--- config.mk ---
export PLATFORM = asap7
export DESIGN_NAME = dmem_arbiter
export DESIGN_NICKNAME = d
export VERILOG_FILES = /design/src/rtl/dmem_arbiter.sv
export SDC_FILE = /design/constraint.sdc
export NUM_CORES = 1
export LEC_CHECK = 0
export ABC_AREA = 1
export BUFFER_PORTS_ARGS = -buffer_cell BUFx4_ASAP7_75t_R
export CAP_MARGIN = 20
export CORE_MARGIN = 2.5
export CORE_UTILIZATION = 48
export CORNER = BC
export DETAILED_ROUTE_END_ITERATION = 8
export PLACE_DENSITY = 0.9
export RECOVER_POWER = 50
export SKIP_CTS_REPAIR_TIMING = 1
export SYNTH_ARGS = -nofsm -noshare
export SYNTH_HDL_FRONTEND = slang
export SYNTH_SLANG_ARGS = --single-unit
--- constraint.sdc ---
# times in ps, capacitances in fF
create_clock -name clock -period 420 [get_ports clock]
set_clock_uncertainty 5 [all_clocks]
set_input_delay 126 -clock clock [delete_from_list [all_inputs] [get_ports clock]]
set_output_delay 126 -clock clock [all_outputs]
set_load 2 [all_outputs]
--- src/rtl/dmem_arbiter.sv ---
// dmem_arbiter: shares the data-memory port between the CPU (port 0) and a debug/DMA loader (port 1).
// Each grant becomes a one-cycle MemWrite pulse, or a MemRead pulse followed by a forced low cycle.
module dmem_arbiter #(
  parameter int ADDR_W = 13,
  parameter int DATA_W = 32,
  parameter int RR     = 1
) (
  input  logic              clock,
  input  logic              reset,
  input  logic              req0,
  input  logic              req1,
  input  logic              we0,
  input  logic              we1,
  input  logic [ADDR_W-1:0] addr0,
  input  logic [ADDR_W-1:0] addr1,
  input  logic [DATA_W-1:0] wdata0,
  input  logic [DATA_W-1:0] wdata1,
  output logic              gnt0,
  output logic              gnt1,
  output logic              rvalid0,
  output logic              rvalid1,
  output logic [DATA_W-1:0] rdata0,
  output logic [DATA_W-1:0] rdata1,
  output logic              busy,
  output logic              MemWrite,
  output logic              MemRead,
  output logic [ADDR_W-1:0] Address,
  output logic [DATA_W-1:0] Write_data,
  input  logic [DATA_W-1:0] Read_Data
);

  localparam logic [1:0] IDLE    = 2'd0;
  localparam logic [1:0] WR      = 2'd1;
  localparam logic [1:0] RD      = 2'd2;
  localparam logic [1:0] RD_DONE = 2'd3;

  logic [1:0]        r_state;
  logic              r_winner;
  logic              r_last;
  logic              r_gnt0;
  logic              r_gnt1;
  logic              r_rvalid0;
  logic              r_rvalid1;
  logic              r_mem_write;
  logic              r_mem_read;
  logic [ADDR_W-1:0] r_addr;
  logic [DATA_W-1:0] r_wdata;
  logic [DATA_W-1:0] r_rdata0;
  logic [DATA_W-1:0] r_rdata1;

  logic              w_any_req;
  logic              w_tie_to1;
  logic              w_pick1;
  logic              w_accept;
  logic              w_rd_done;
  logic              w_sel_we;
  logic [ADDR_W-1:0] w_sel_addr;
  logic [DATA_W-1:0] w_sel_wdata;

  // r_last = 1 means port 1 held the most recent grant; round-robin hands a tie to the other port
  assign w_any_req   = req0 | req1;
  assign w_tie_to1   = (RR != 0) && !r_last;
  assign w_pick1     = req1 && (!req0 || w_tie_to1);
  assign w_accept    = (r_state == IDLE) && w_any_req;
  assign w_rd_done   = (r_state == RD);
  assign w_sel_we    = w_pick1 ? we1    : we0;
  assign w_sel_addr  = w_pick1 ? addr1  : addr0;
  assign w_sel_wdata = w_pick1 ? wdata1 : wdata0;

  always_ff @(posedge clock or posedge reset) begin
    if (reset) begin
      r_state     <= IDLE;
      r_winner    <= 1'b0;
      r_last      <= 1'b1;
      r_gnt0      <= 1'b0;
      r_gnt1      <= 1'b0;
      r_mem_write <= 1'b0;
      r_mem_read  <= 1'b0;
    end else begin
      r_gnt0      <= 1'b0;
      r_gnt1      <= 1'b0;
      r_mem_write <= 1'b0;
      r_mem_read  <= 1'b0;
      case (r_state)
        IDLE: begin
          if (w_accept) begin
            r_winner <= w_pick1;
            r_last   <= w_pick1;
            r_gnt0   <= !w_pick1;
            r_gnt1   <= w_pick1;
            if (w_sel_we) begin
              r_mem_write <= 1'b1;
              r_state     <= WR;
            end else begin
              r_mem_read <= 1'b1;
              r_state    <= RD;
            end
          end
        end
        WR:      r_state <= IDLE;
        RD:      r_state <= RD_DONE;
        // RD_DONE keeps MemRead low for one full cycle before the next acceptance
        default: r_state <= IDLE;
      endcase
    end
  end

  always_ff @(posedge clock or posedge reset) begin
    if (reset) begin
      r_addr  <= '0;
      r_wdata <= '0;
    end else if (w_accept) begin
      r_addr  <= w_sel_addr;
      r_wdata <= w_sel_wdata;
    end
  end

  always_ff @(posedge clock or posedge reset) begin
    if (reset) begin
      r_rvalid0 <= 1'b0;
      r_rvalid1 <= 1'b0;
      r_rdata0  <= '0;
      r_rdata1  <= '0;
    end else begin
      r_rvalid0 <= w_rd_done && !r_winner;
      r_rvalid1 <= w_rd_done && r_winner;
      if (w_rd_done && !r_winner) begin
        r_rdata0 <= Read_Data;
      end
      if (w_rd_done && r_winner) begin
        r_rdata1 <= Read_Data;
      end
    end
  end

  assign gnt0       = r_gnt0;
  assign gnt1       = r_gnt1;
  assign rvalid0    = r_rvalid0;
  assign rvalid1    = r_rvalid1;
  assign rdata0     = r_rdata0;
  assign rdata1     = r_rdata1;
  assign busy       = (r_state != IDLE);
  assign MemWrite   = r_mem_write;
  assign MemRead    = r_mem_read;
  assign Address    = r_addr;
  assign Write_data = r_wdata;

endmodule

==> run metrics, run 1 <==
run status=finished, violations left; failing checks=max-capacitance violations, max-slew violations; # rows=slightly above 50; Area Overhead vs Synth=36.6%; TritonRoute pass-1 iters=4; fraction of layout cells with a size suffix above 1=a little over a quarter; cell area after synthesis=about 97 um^2; worst skew pair latency=just over 60 ps; Final Total Pwr=~2.7 mW; design area=132 um^2; io pins=244; Synth Instances=785; post-synthesis sequential area ratio=between 40% and 50%; Lkg Pwr=approximately 62 nW; Routed Wire Length=around 2500 um; # setup viols final=0; Worst Tran Pin Value=approximately 430 ps; PortBufs=roughly 240; final worst path period share=between 80% and 90%; reg2reg path depth=4; most common cell after layout, fill and taps aside=INVx1; Yosys top cell by area=DFFASRHQNx1; GRT Overall Usage=slightly above 8%; Worst path depth=4; type of the worst setup path=register to register; Ys Warns=1; Cell Chain, Critical Path=NOR2x1 -> NAND2x1 -> NOR2x1 -> AO21x1; slowest CP cell=NAND2x1; Pwr Density=about 20000 nW/um^2; antenna-violating nets left=0; Buf/Inv on CP=0; Clk network pwr share=between 10% and 20%; diodes inserted=0; Slew Limit Fails=66; Max Fclk=2.94 GHz; Max transition margin=-34.4%; Critical Path RT=around 470 ps; Avg Cell Area, Syn=~0.12 um^2; commonest cells after routing, fill and taps aside=INVx1, BUFx4, DFFASRHQNx1, TIEHIx1, NOR2x1; Gate power share=52.4%; Tmin final=roughly 340 ps; Net Sw Frac=between 30% and 40%; first-pass GRT wire length=approximately 3700 um; crit path launch type=register; Worst setup EP type=register; CP max stage delay=about 170 ps; Hold Crit Depth=1; die area=approximately 370 um^2; CP Max Fanout=65; Placed Cells=roughly 1200; vias in the first global route=approximately 6800; RSZ-0062 raised after global routing=no; Num CTS Buffers=17; most used cell, CP=NOR2x1; Synth top area share=a little under half; largest net degree at the start of global routing=66; DR iter-0 viols=between 100 and 150; Int Pwr=~1.7 mW; vias per cell=between 5 and 6; WL per Instance=1.96 um; Final Net Count=1264; final hold vios=0; sequential share of power=29.7%; routability cong.=approximately 0.54; Seq cells post-synth=~120; CP arrival=about 390 ps; Max-Cap Viols=1; Finished Layout Cells=1251; die height=19.2 um; CTS tree=built; via count=~7000; largest cells by area after synthesis=DFFASRHQNx1, INVx1, NOR2x1; fill count=between 1000 and 1500; worst hold path type=register to register; Area after DPL=roughly 130 um^2; detailed-placement wirelength estimate=1990 um; pre-CTS setup slack=~88 ps; worst-case vdd ir drop=approximately 0.0070 V; CP delay by family, top=simple AND/OR/NAND/NOR gates; Net Sw Power=slightly above 1 mW; initial core utilization=49.7%; # H-tree levels=4; Post-route DRC=0; fin worst setup slack=around 80 ps; core box area=roughly 190 um^2; Die Wd=a little under 20 um; setup TNS=0 ps; clk sinks=around 120; Clock Pin Slew Worst Setup and Hold Paths=11 ps; Yosys cell types=17; total congestion overflow=0; clk root buf=BUFx4; maximum clock path buffer count=2
[routing by layer]
layer  vias to the layer above  GRT usage [%]  routed length [um]
M1                        2821              -                   -
M2                        3647           16.0                 830
M3                         479           14.2                1020
M4                         115           6.87                 441
M5                           0           3.17                 161
M6                           0              0                   0
M7                           -              0                   0
[synthesized netlist by cell type]
master / instances
BUFx12f: 2
INVx1: 248
NOR2x1: 113
INVx2: 1
NAND2x1: 79
NOR2x2: 1
BUFx2: 25
BUFx6f: 2
NAND2x2: 22
BUFx4f: 4
OAI21x1: 48
AO21x1: 65
AOI21x1: 48
TIEHIx1: 1
DFFASRHQNx1: 119
AND2x2: 1
BUFx3: 6
[final cells by class]
class / count / area [um^2] / share of cell area, %
sequential: 119 / 45.1 / 34.1
multi-input combinational: 377 / 37.1 / 28.1
timing repair buffer: 253 / 25.7 / 19.5
inverter: 249 / 10.9 / 8.25
tie: 119 / 5.21 / 3.94
clock buffer: 20 / 3.91 / 2.95
tap: 102 / 2.97 / 2.25
clock inverter: 12 / 1.30 / 0.981
[final timing paths]
check / from / to / slack [ps]
setup / recovery: r_state[1]$_DFFE_PP0P_ / rdata1[6]$_DFFE_PP0P_ / 80
hold / removal: r_winner$_DFFE_PP0P_ / r_winner$_DFFE_PP0P_ / 37
setup reg to reg: r_state[1]$_DFFE_PP0P_ / rdata1[6]$_DFFE_PP0P_ / 80
hold reg to reg: r_winner$_DFFE_PP0P_ / r_winner$_DFFE_PP0P_ / 37
max in group asynchronous: reset / rdata0[7]$_DFFE_PP0P_ / 135
min in group asynchronous: reset / Write_data[25]$_DFFE_PP0P_ / 131
[cell families after synthesis]
logic type	after synthesis	share of synthesized area, %
and+or+nand+nor	216	20.9
DFF	119	46.6
buffers and inverters	288	15.0
AOI/OAI and AO/OA	161	17.4
other	1	0.0452
[flip-flops by register name (all words and copies together), names as in the netlist]
register,cells
Address,13
MemRead,1
MemWrite,1
Write_data,32
gnt0,1
gnt1,1
r_last,1
r_state,2
r_winner,1
rdata0,32
rdata1,32
rvalid0,1
rvalid1,1
[power by group through the flow]
| stage | combinational [mW] | sequential [mW] | clock (mW) |
|---|---|---|---|
| floorplan | 0.919 | 0.790 | 0 |
| global placement | 1.38 | 0.796 | 0 |
| detailed placement | 1.40 | 0.801 | 0 |
| CTS | 1.40 | 0.792 | 0.482 |
| global route | 1.47 | 0.799 | 0.497 |
| finish | 1.40 | 0.790 | 0.477 |
[through the flow]
step	util (%)	hold slack, ps
4_1_cts	68.1	40.1
3_3_place_gp	65.4	38.3
6_report	67.9	37.1
3_5_place_dp	65.4	39.8
5_1_grt	67.9	39.2
2_1_floorplan	-	35.7
(Power assumes the default switching activity.)
==> run 2: changes to the inputs <==
--- a/config.mk
+++ b/config.mk
@@ -9,10 +9,10 @@
 export BUFFER_PORTS_ARGS = -buffer_cell BUFx4_ASAP7_75t_R
 export CAP_MARGIN = 20
 export CORE_MARGIN = 2.5
-export CORE_UTILIZATION = 48
+export CORE_UTILIZATION = 53
 export CORNER = BC
 export DETAILED_ROUTE_END_ITERATION = 8
-export PLACE_DENSITY = 0.9
+export PLACE_DENSITY = 0.94
 export RECOVER_POWER = 50
 export SKIP_CTS_REPAIR_TIMING = 1
 export SYNTH_ARGS = -nofsm -noshare
==> constraint.sdc (replaced) <==
# times in ps, capacitances in fF
create_clock -name clock -period 350 [get_ports clock]
set_clock_uncertainty 5 [all_clocks]
set_input_delay 105 -clock clock [delete_from_list [all_inputs] [get_ports clock]]
set_output_delay 105 -clock clock [all_outputs]
set_load 2 [all_outputs]
==> run 2 against run 1 <==
Effect of this change: the run now ends clean; sequential power is 20% higher; first-iteration DRC count is 25% higher; combinational power is 20% higher; sequential share of layout area hardly changed; utilization is 6.6 points higher; cell count is 0.24% lower; critical path type unchanged; highest routed layer unchanged; flip-flop and latch count stayed put; design area is 0.13% higher; wire length is 1.2% higher; register-to-register slack worse by 32 ps.
==> run metrics, run 2 (synthesized netlist as in run 1, its figures left out) <==
pre-CTS setup slack=around 64 ps; Area Overhead vs Synth=36.8%; Cell Chain, Critical Path=NOR2x1 -> NAND2x1 -> BUFx2 -> NOR2x1 -> AO21x1; Tmin final=302 ps; Max-Cap Viols=0; Slew Limit Fails=0; core box area=about 180 um^2; Num CTS Buffers=17; Max transition margin=22.3%; TritonRoute pass-1 iters=4; CP delay by family, top=simple AND/OR/NAND/NOR gates; routability cong.=between 0.5 and 0.6; RSZ-0062 raised after global routing=no; most common cell after layout, fill and taps aside=INVx1; clk sinks=119; Post-route DRC=0; PortBufs=243; Die Wd=around 19 um; FF+latch area=~45 um^2; detailed-placement wirelength estimate=2010 um; first-pass GRT wire length=around 3800 um; final hold vios=0; crit path launch type=register; # H-tree levels=4; vias per cell=approximately 5.8; Critical Path RT=400 ps; worst-case vdd ir drop=between 0.007 and 0.008 V; Lkg Pwr=roughly 63 nW; WL M2=781 um; initial core utilization=a little over half; io pins=244; fill count=between 800 and 900; largest net degree at the start of global routing=67; Multi-input gate area=37.1 um^2; CP arrival=roughly 350 ps; maximum clock path buffer count=2; via count=a little over 7000; most used cell, CP=NOR2x1; WL per Instance=1.99 um; CP Max Fanout=40; Worst setup EP type=register; GRT Overall Usage=8.84%; worst skew pair latency=between 60 and 70 ps; fin worst setup slack=47.9 ps; worst hold path type=register to register; Routed Wire Length=between 2000 and 2500 um; Pwr Density=about 24000 nW/um^2; # rows=49; die height=~19 um; Buf/Inv on CP=1; antenna-violating nets left=0; Max Fclk=3.31 GHz; run status=completed; type of the worst setup path=register to register; # setup viols final=0; slowest CP cell=BUFx2; routed wl M4=about 450 um; die area=343 um^2; clk root buf=BUFx4; DR iter-0 viols=158; setup TNS=0 ps; WHS=37.4 ps; final worst path period share=86.3%; commonest cells after routing, fill and taps aside=INVx1, BUFx4, DFFASRHQNx1, TIEHIx1, NOR2x1; vias in the first global route=approximately 7000; diodes inserted=0; CTS tree=built; CP max stage delay=between 70 and 80 ps; Clock Pin Slew Worst Setup and Hold Paths=10 ps; fraction of layout cells with a size suffix above 1=between 20 and 30%; M3 wire len=approximately 1100 um; Worst Tran Pin Value=248 ps; Final Net Count=around 1300; total congestion overflow=0
[run 2: cell types whose count changed in the layout (fill, tap and decap cells not counted), sizes merged]
cell and delta:
BUF +5, INV -3, CKINVDC -1
[run 2: layout make-up]
cell class              count  area share, %
clock inverters             8          0.539
multi-input cells         377           28.0
repair buffers            254           19.6
flip-flops and latches    119           34.1
tie cells                 119           3.93
well taps                  98           2.16
clock buffers              24           3.45
inverters                 249           8.23
[run 2: path summary, 6_finish.rpt]
kind / to / slack (ps) / start / cells after the start
hold / removal: r_winner$_DFFE_PP0P_ / 37 / r_winner$_DFFE_PP0P_ / 1
hold reg to reg: r_winner$_DFFE_PP0P_ / 37 / r_winner$_DFFE_PP0P_ / 1
min in group asynchronous: Write_data[30]$_DFFE_PP0P_ / 91 / reset / 2
max in group asynchronous: rdata1[11]$_DFFE_PP0P_ / 81 / reset / 3
setup / recovery: rdata0[6]$_DFFE_PP0P_ / 48 / r_state[1]$_DFFE_PP0P_ / 5
setup reg to reg: rdata0[6]$_DFFE_PP0P_ / 48 / r_state[1]$_DFFE_PP0P_ / 5
[run 2: report_power, final]
part           switching (mW)  internal (mW)
sequential             0.0829          0.867
combinational           0.895          0.788
clock                   0.225          0.373
total                    1.20           2.03
[run 2: per-stage QoR]
| step | area, um^2 | util (%) | instances | power (mW) |
|---|---|---|---|---|
| after CTS | 133 | 74.8 | 1248 | 3.24 |
| final | 132 | 74.5 | 1248 | 3.23 |
| after floorplan | 102 | - | 903 | 2.05 |
| after detailed placement | 128 | 71.9 | 1216 | 2.64 |
| after global routing | 132 | 74.5 | 1248 | 3.35 |
| after global placement | 128 | 71.9 | 1216 | 2.61 |
[run 2: metal layers]
| metal | track usage (%) | up-vias | share of wire, % |
|---|---|---|---|
| M7 | 0 | - | 0 |
| M6 | 0 | 0 | 0 |
| M5 | 3.74 | 0 | 6.6 |
| M4 | 6.93 | 128 | 18 |
| M3 | 15.8 | 535 | 44 |
| M2 | 17.5 | 3692 | 31 |
| M1 | - | 2823 | - |
==> run 3: changes to the inputs <==
--- a/config.mk
+++ b/config.mk
@@ -12,7 +12,7 @@
 export CORE_UTILIZATION = 53
 export CORNER = BC
 export DETAILED_ROUTE_END_ITERATION = 8
-export PLACE_DENSITY = 0.94
+export PLACE_DENSITY = 0.83
 export RECOVER_POWER = 50
 export SKIP_CTS_REPAIR_TIMING = 1
 export SYNTH_ARGS = -nofsm -noshare
==> run 3 against run 2 <==
Effect of this change: non-clock buffer count unchanged; global-route usage down 0.37 points; utilization decreased by 0.082 points; first-iteration DRC count increased by 19%; hold slack gained 0.47 ps; count of clock-buffer cells in the layout is 4 lower; die area unchanged; via count down 0.57%; combinational power about the same; critical path type is now input pin to register; largest cell class unchanged.
==> run metrics, run 3 (synthesized netlist as in run 1, its figures left out) <==
via count=~7100; worst hold path type=register to register; Area Overhead vs Synth=36.7%; Worst setup EP type=register; largest net degree at the start of global routing=50; Slew Limit Fails=0; total congestion overflow=0; most common cell after layout, fill and taps aside=INVx1; type of the worst setup path=input pin to register; Worst Tran Pin Value=~310 ps; highest metal used=M7; crit path launch type=input pin; final hold vios=0; worst skew pair latency=about 60 ps; CP arrival=346 ps; clk root buf=BUFx4; fill count=between 900 and 1000; diodes inserted=0; worst-case vdd ir drop=0.00677 V; vias per cell=5.72; RSZ-0062 raised after global routing=no; final worst path period share=around nine tenths; clk sinks=between 100 and 150; commonest cells after routing, fill and taps aside=INVx1, BUFx4, DFFASRHQNx1, TIEHIx1, NOR2x1; Clock Pin Slew Worst Setup and Hold Paths=10 ps; Hold Crit Depth=1; Die Wd=roughly 19 um; # H-tree levels=4; Pwr Density=between 20000 and 25000 nW/um^2; TritonRoute pass-1 iters=4; initial core utilization=about 54%; routability cong.=0.557; Critical Path RT=between 300 and 400 ps; design area=roughly 130 um^2; reg2reg path depth=5; Max Fclk=3.23 GHz; fraction of layout cells with a size suffix above 1=a little over a quarter; Final Net Count=1265; PortBufs=~240; pre-CTS setup slack=61.0 ps; CTS tree=built; setup TNS=0 ps; Max-Cap Viols=0; M3 wire len=971 um; vias in the first global route=~6800; first-pass GRT wire length=3670 um; WL M2=~800 um; antenna-violating nets left=0; WHS=approximately 38 ps; DR iter-0 viols=about 190; # setup viols final=0; Num CTS Buffers=17; die area=around 340 um^2; Max transition margin=under 10%; Tmin final=roughly 310 ps; Post-route DRC=0; io pins=~240; WL per Instance=about 1.9 um; detailed-placement wirelength estimate=just under 2000 um; routed wl M4=roughly 400 um; run status=completed; core box area=approximately 180 um^2; # rows=49; maximum clock path buffer count=2; GRT Overall Usage=about 8.5%; Lkg Pwr=approximately 62 nW; Routed Wire Length=around 2400 um; die height=between 15 and 20 um; CP Max Fanout=between 40 and 50; Area after DPL=~130 um^2; fin worst setup slack=40.6 ps
==> run 3: changes by cell type in the layout (fill, tap and decap cells not counted), sizes merged <==
| cell | delta |
|---|---|
| BUF | -4 |
| INV | +3 |
| CKINVDC | +1 |
==> run 3: final cells by class <==
type                            count  area (um^2)  share of cell area, %
Timing Repair Buffer              254         25.9                   19.6
Multi-Input combinational cell    377         37.1                   28.1
Tap cell                           98         2.86                   2.16
Clock inverter                     12         1.30                  0.981
Clock buffer                       20         3.91                   2.95
Tie cell                          119         5.21                   3.93
Inverter                          249         10.9                   8.24
Sequential cell                   119         45.1                   34.1
==> run 3: routing by layer <==
layer | vias up | GRT usage [%]
M6 | 6 | 0
M1 | 2823 | -
M2 | 3661 | 17.2
M3 | 493 | 14.3
M4 | 146 | 5.96
M7 | - | 0
M5 | 8 | 4.88
==> run 3: stage by stage <==
step,utilization (%),instances,power [mW]
detailed placement,71.7,1216,2.62
finish,74.4,1248,3.20
CTS,74.7,1248,3.20
global placement,71.7,1216,2.61
floorplan,-,903,2.05
global route,74.4,1248,3.32
==> run 3: worst max-delay path, cell delays in order <==
cell     delay (ps)
BUFx4            19
NOR2x1           18
NOR2x2           11
BUFx2            80
OAI21x1          35
NAND2x2          13
==> run 3: worst paths after layout <==
kind	from	slack [ps]	to
max in group asynchronous	reset	131	Address[8]$_DFFE_PP0P_
setup / recovery	req0	41	Write_data[28]$_DFFE_PP0P_
hold / removal	r_winner$_DFFE_PP0P_	38	r_winner$_DFFE_PP0P_
hold reg to reg	r_winner$_DFFE_PP0P_	38	r_winner$_DFFE_PP0P_
min in group asynchronous	reset	91	rdata1[22]$_DFFE_PP0P_
setup reg to reg	r_state[1]$_DFFE_PP0P_	54	rdata1[10]$_DFFE_PP0P_
==> run 3: where the power goes <==
group          total (mW)  internal, mW  switching [mW]
Combinational        1.68         0.794           0.883
Sequential          0.947         0.866          0.0818
Clock               0.571         0.333           0.238
Total                3.20          1.99            1.20
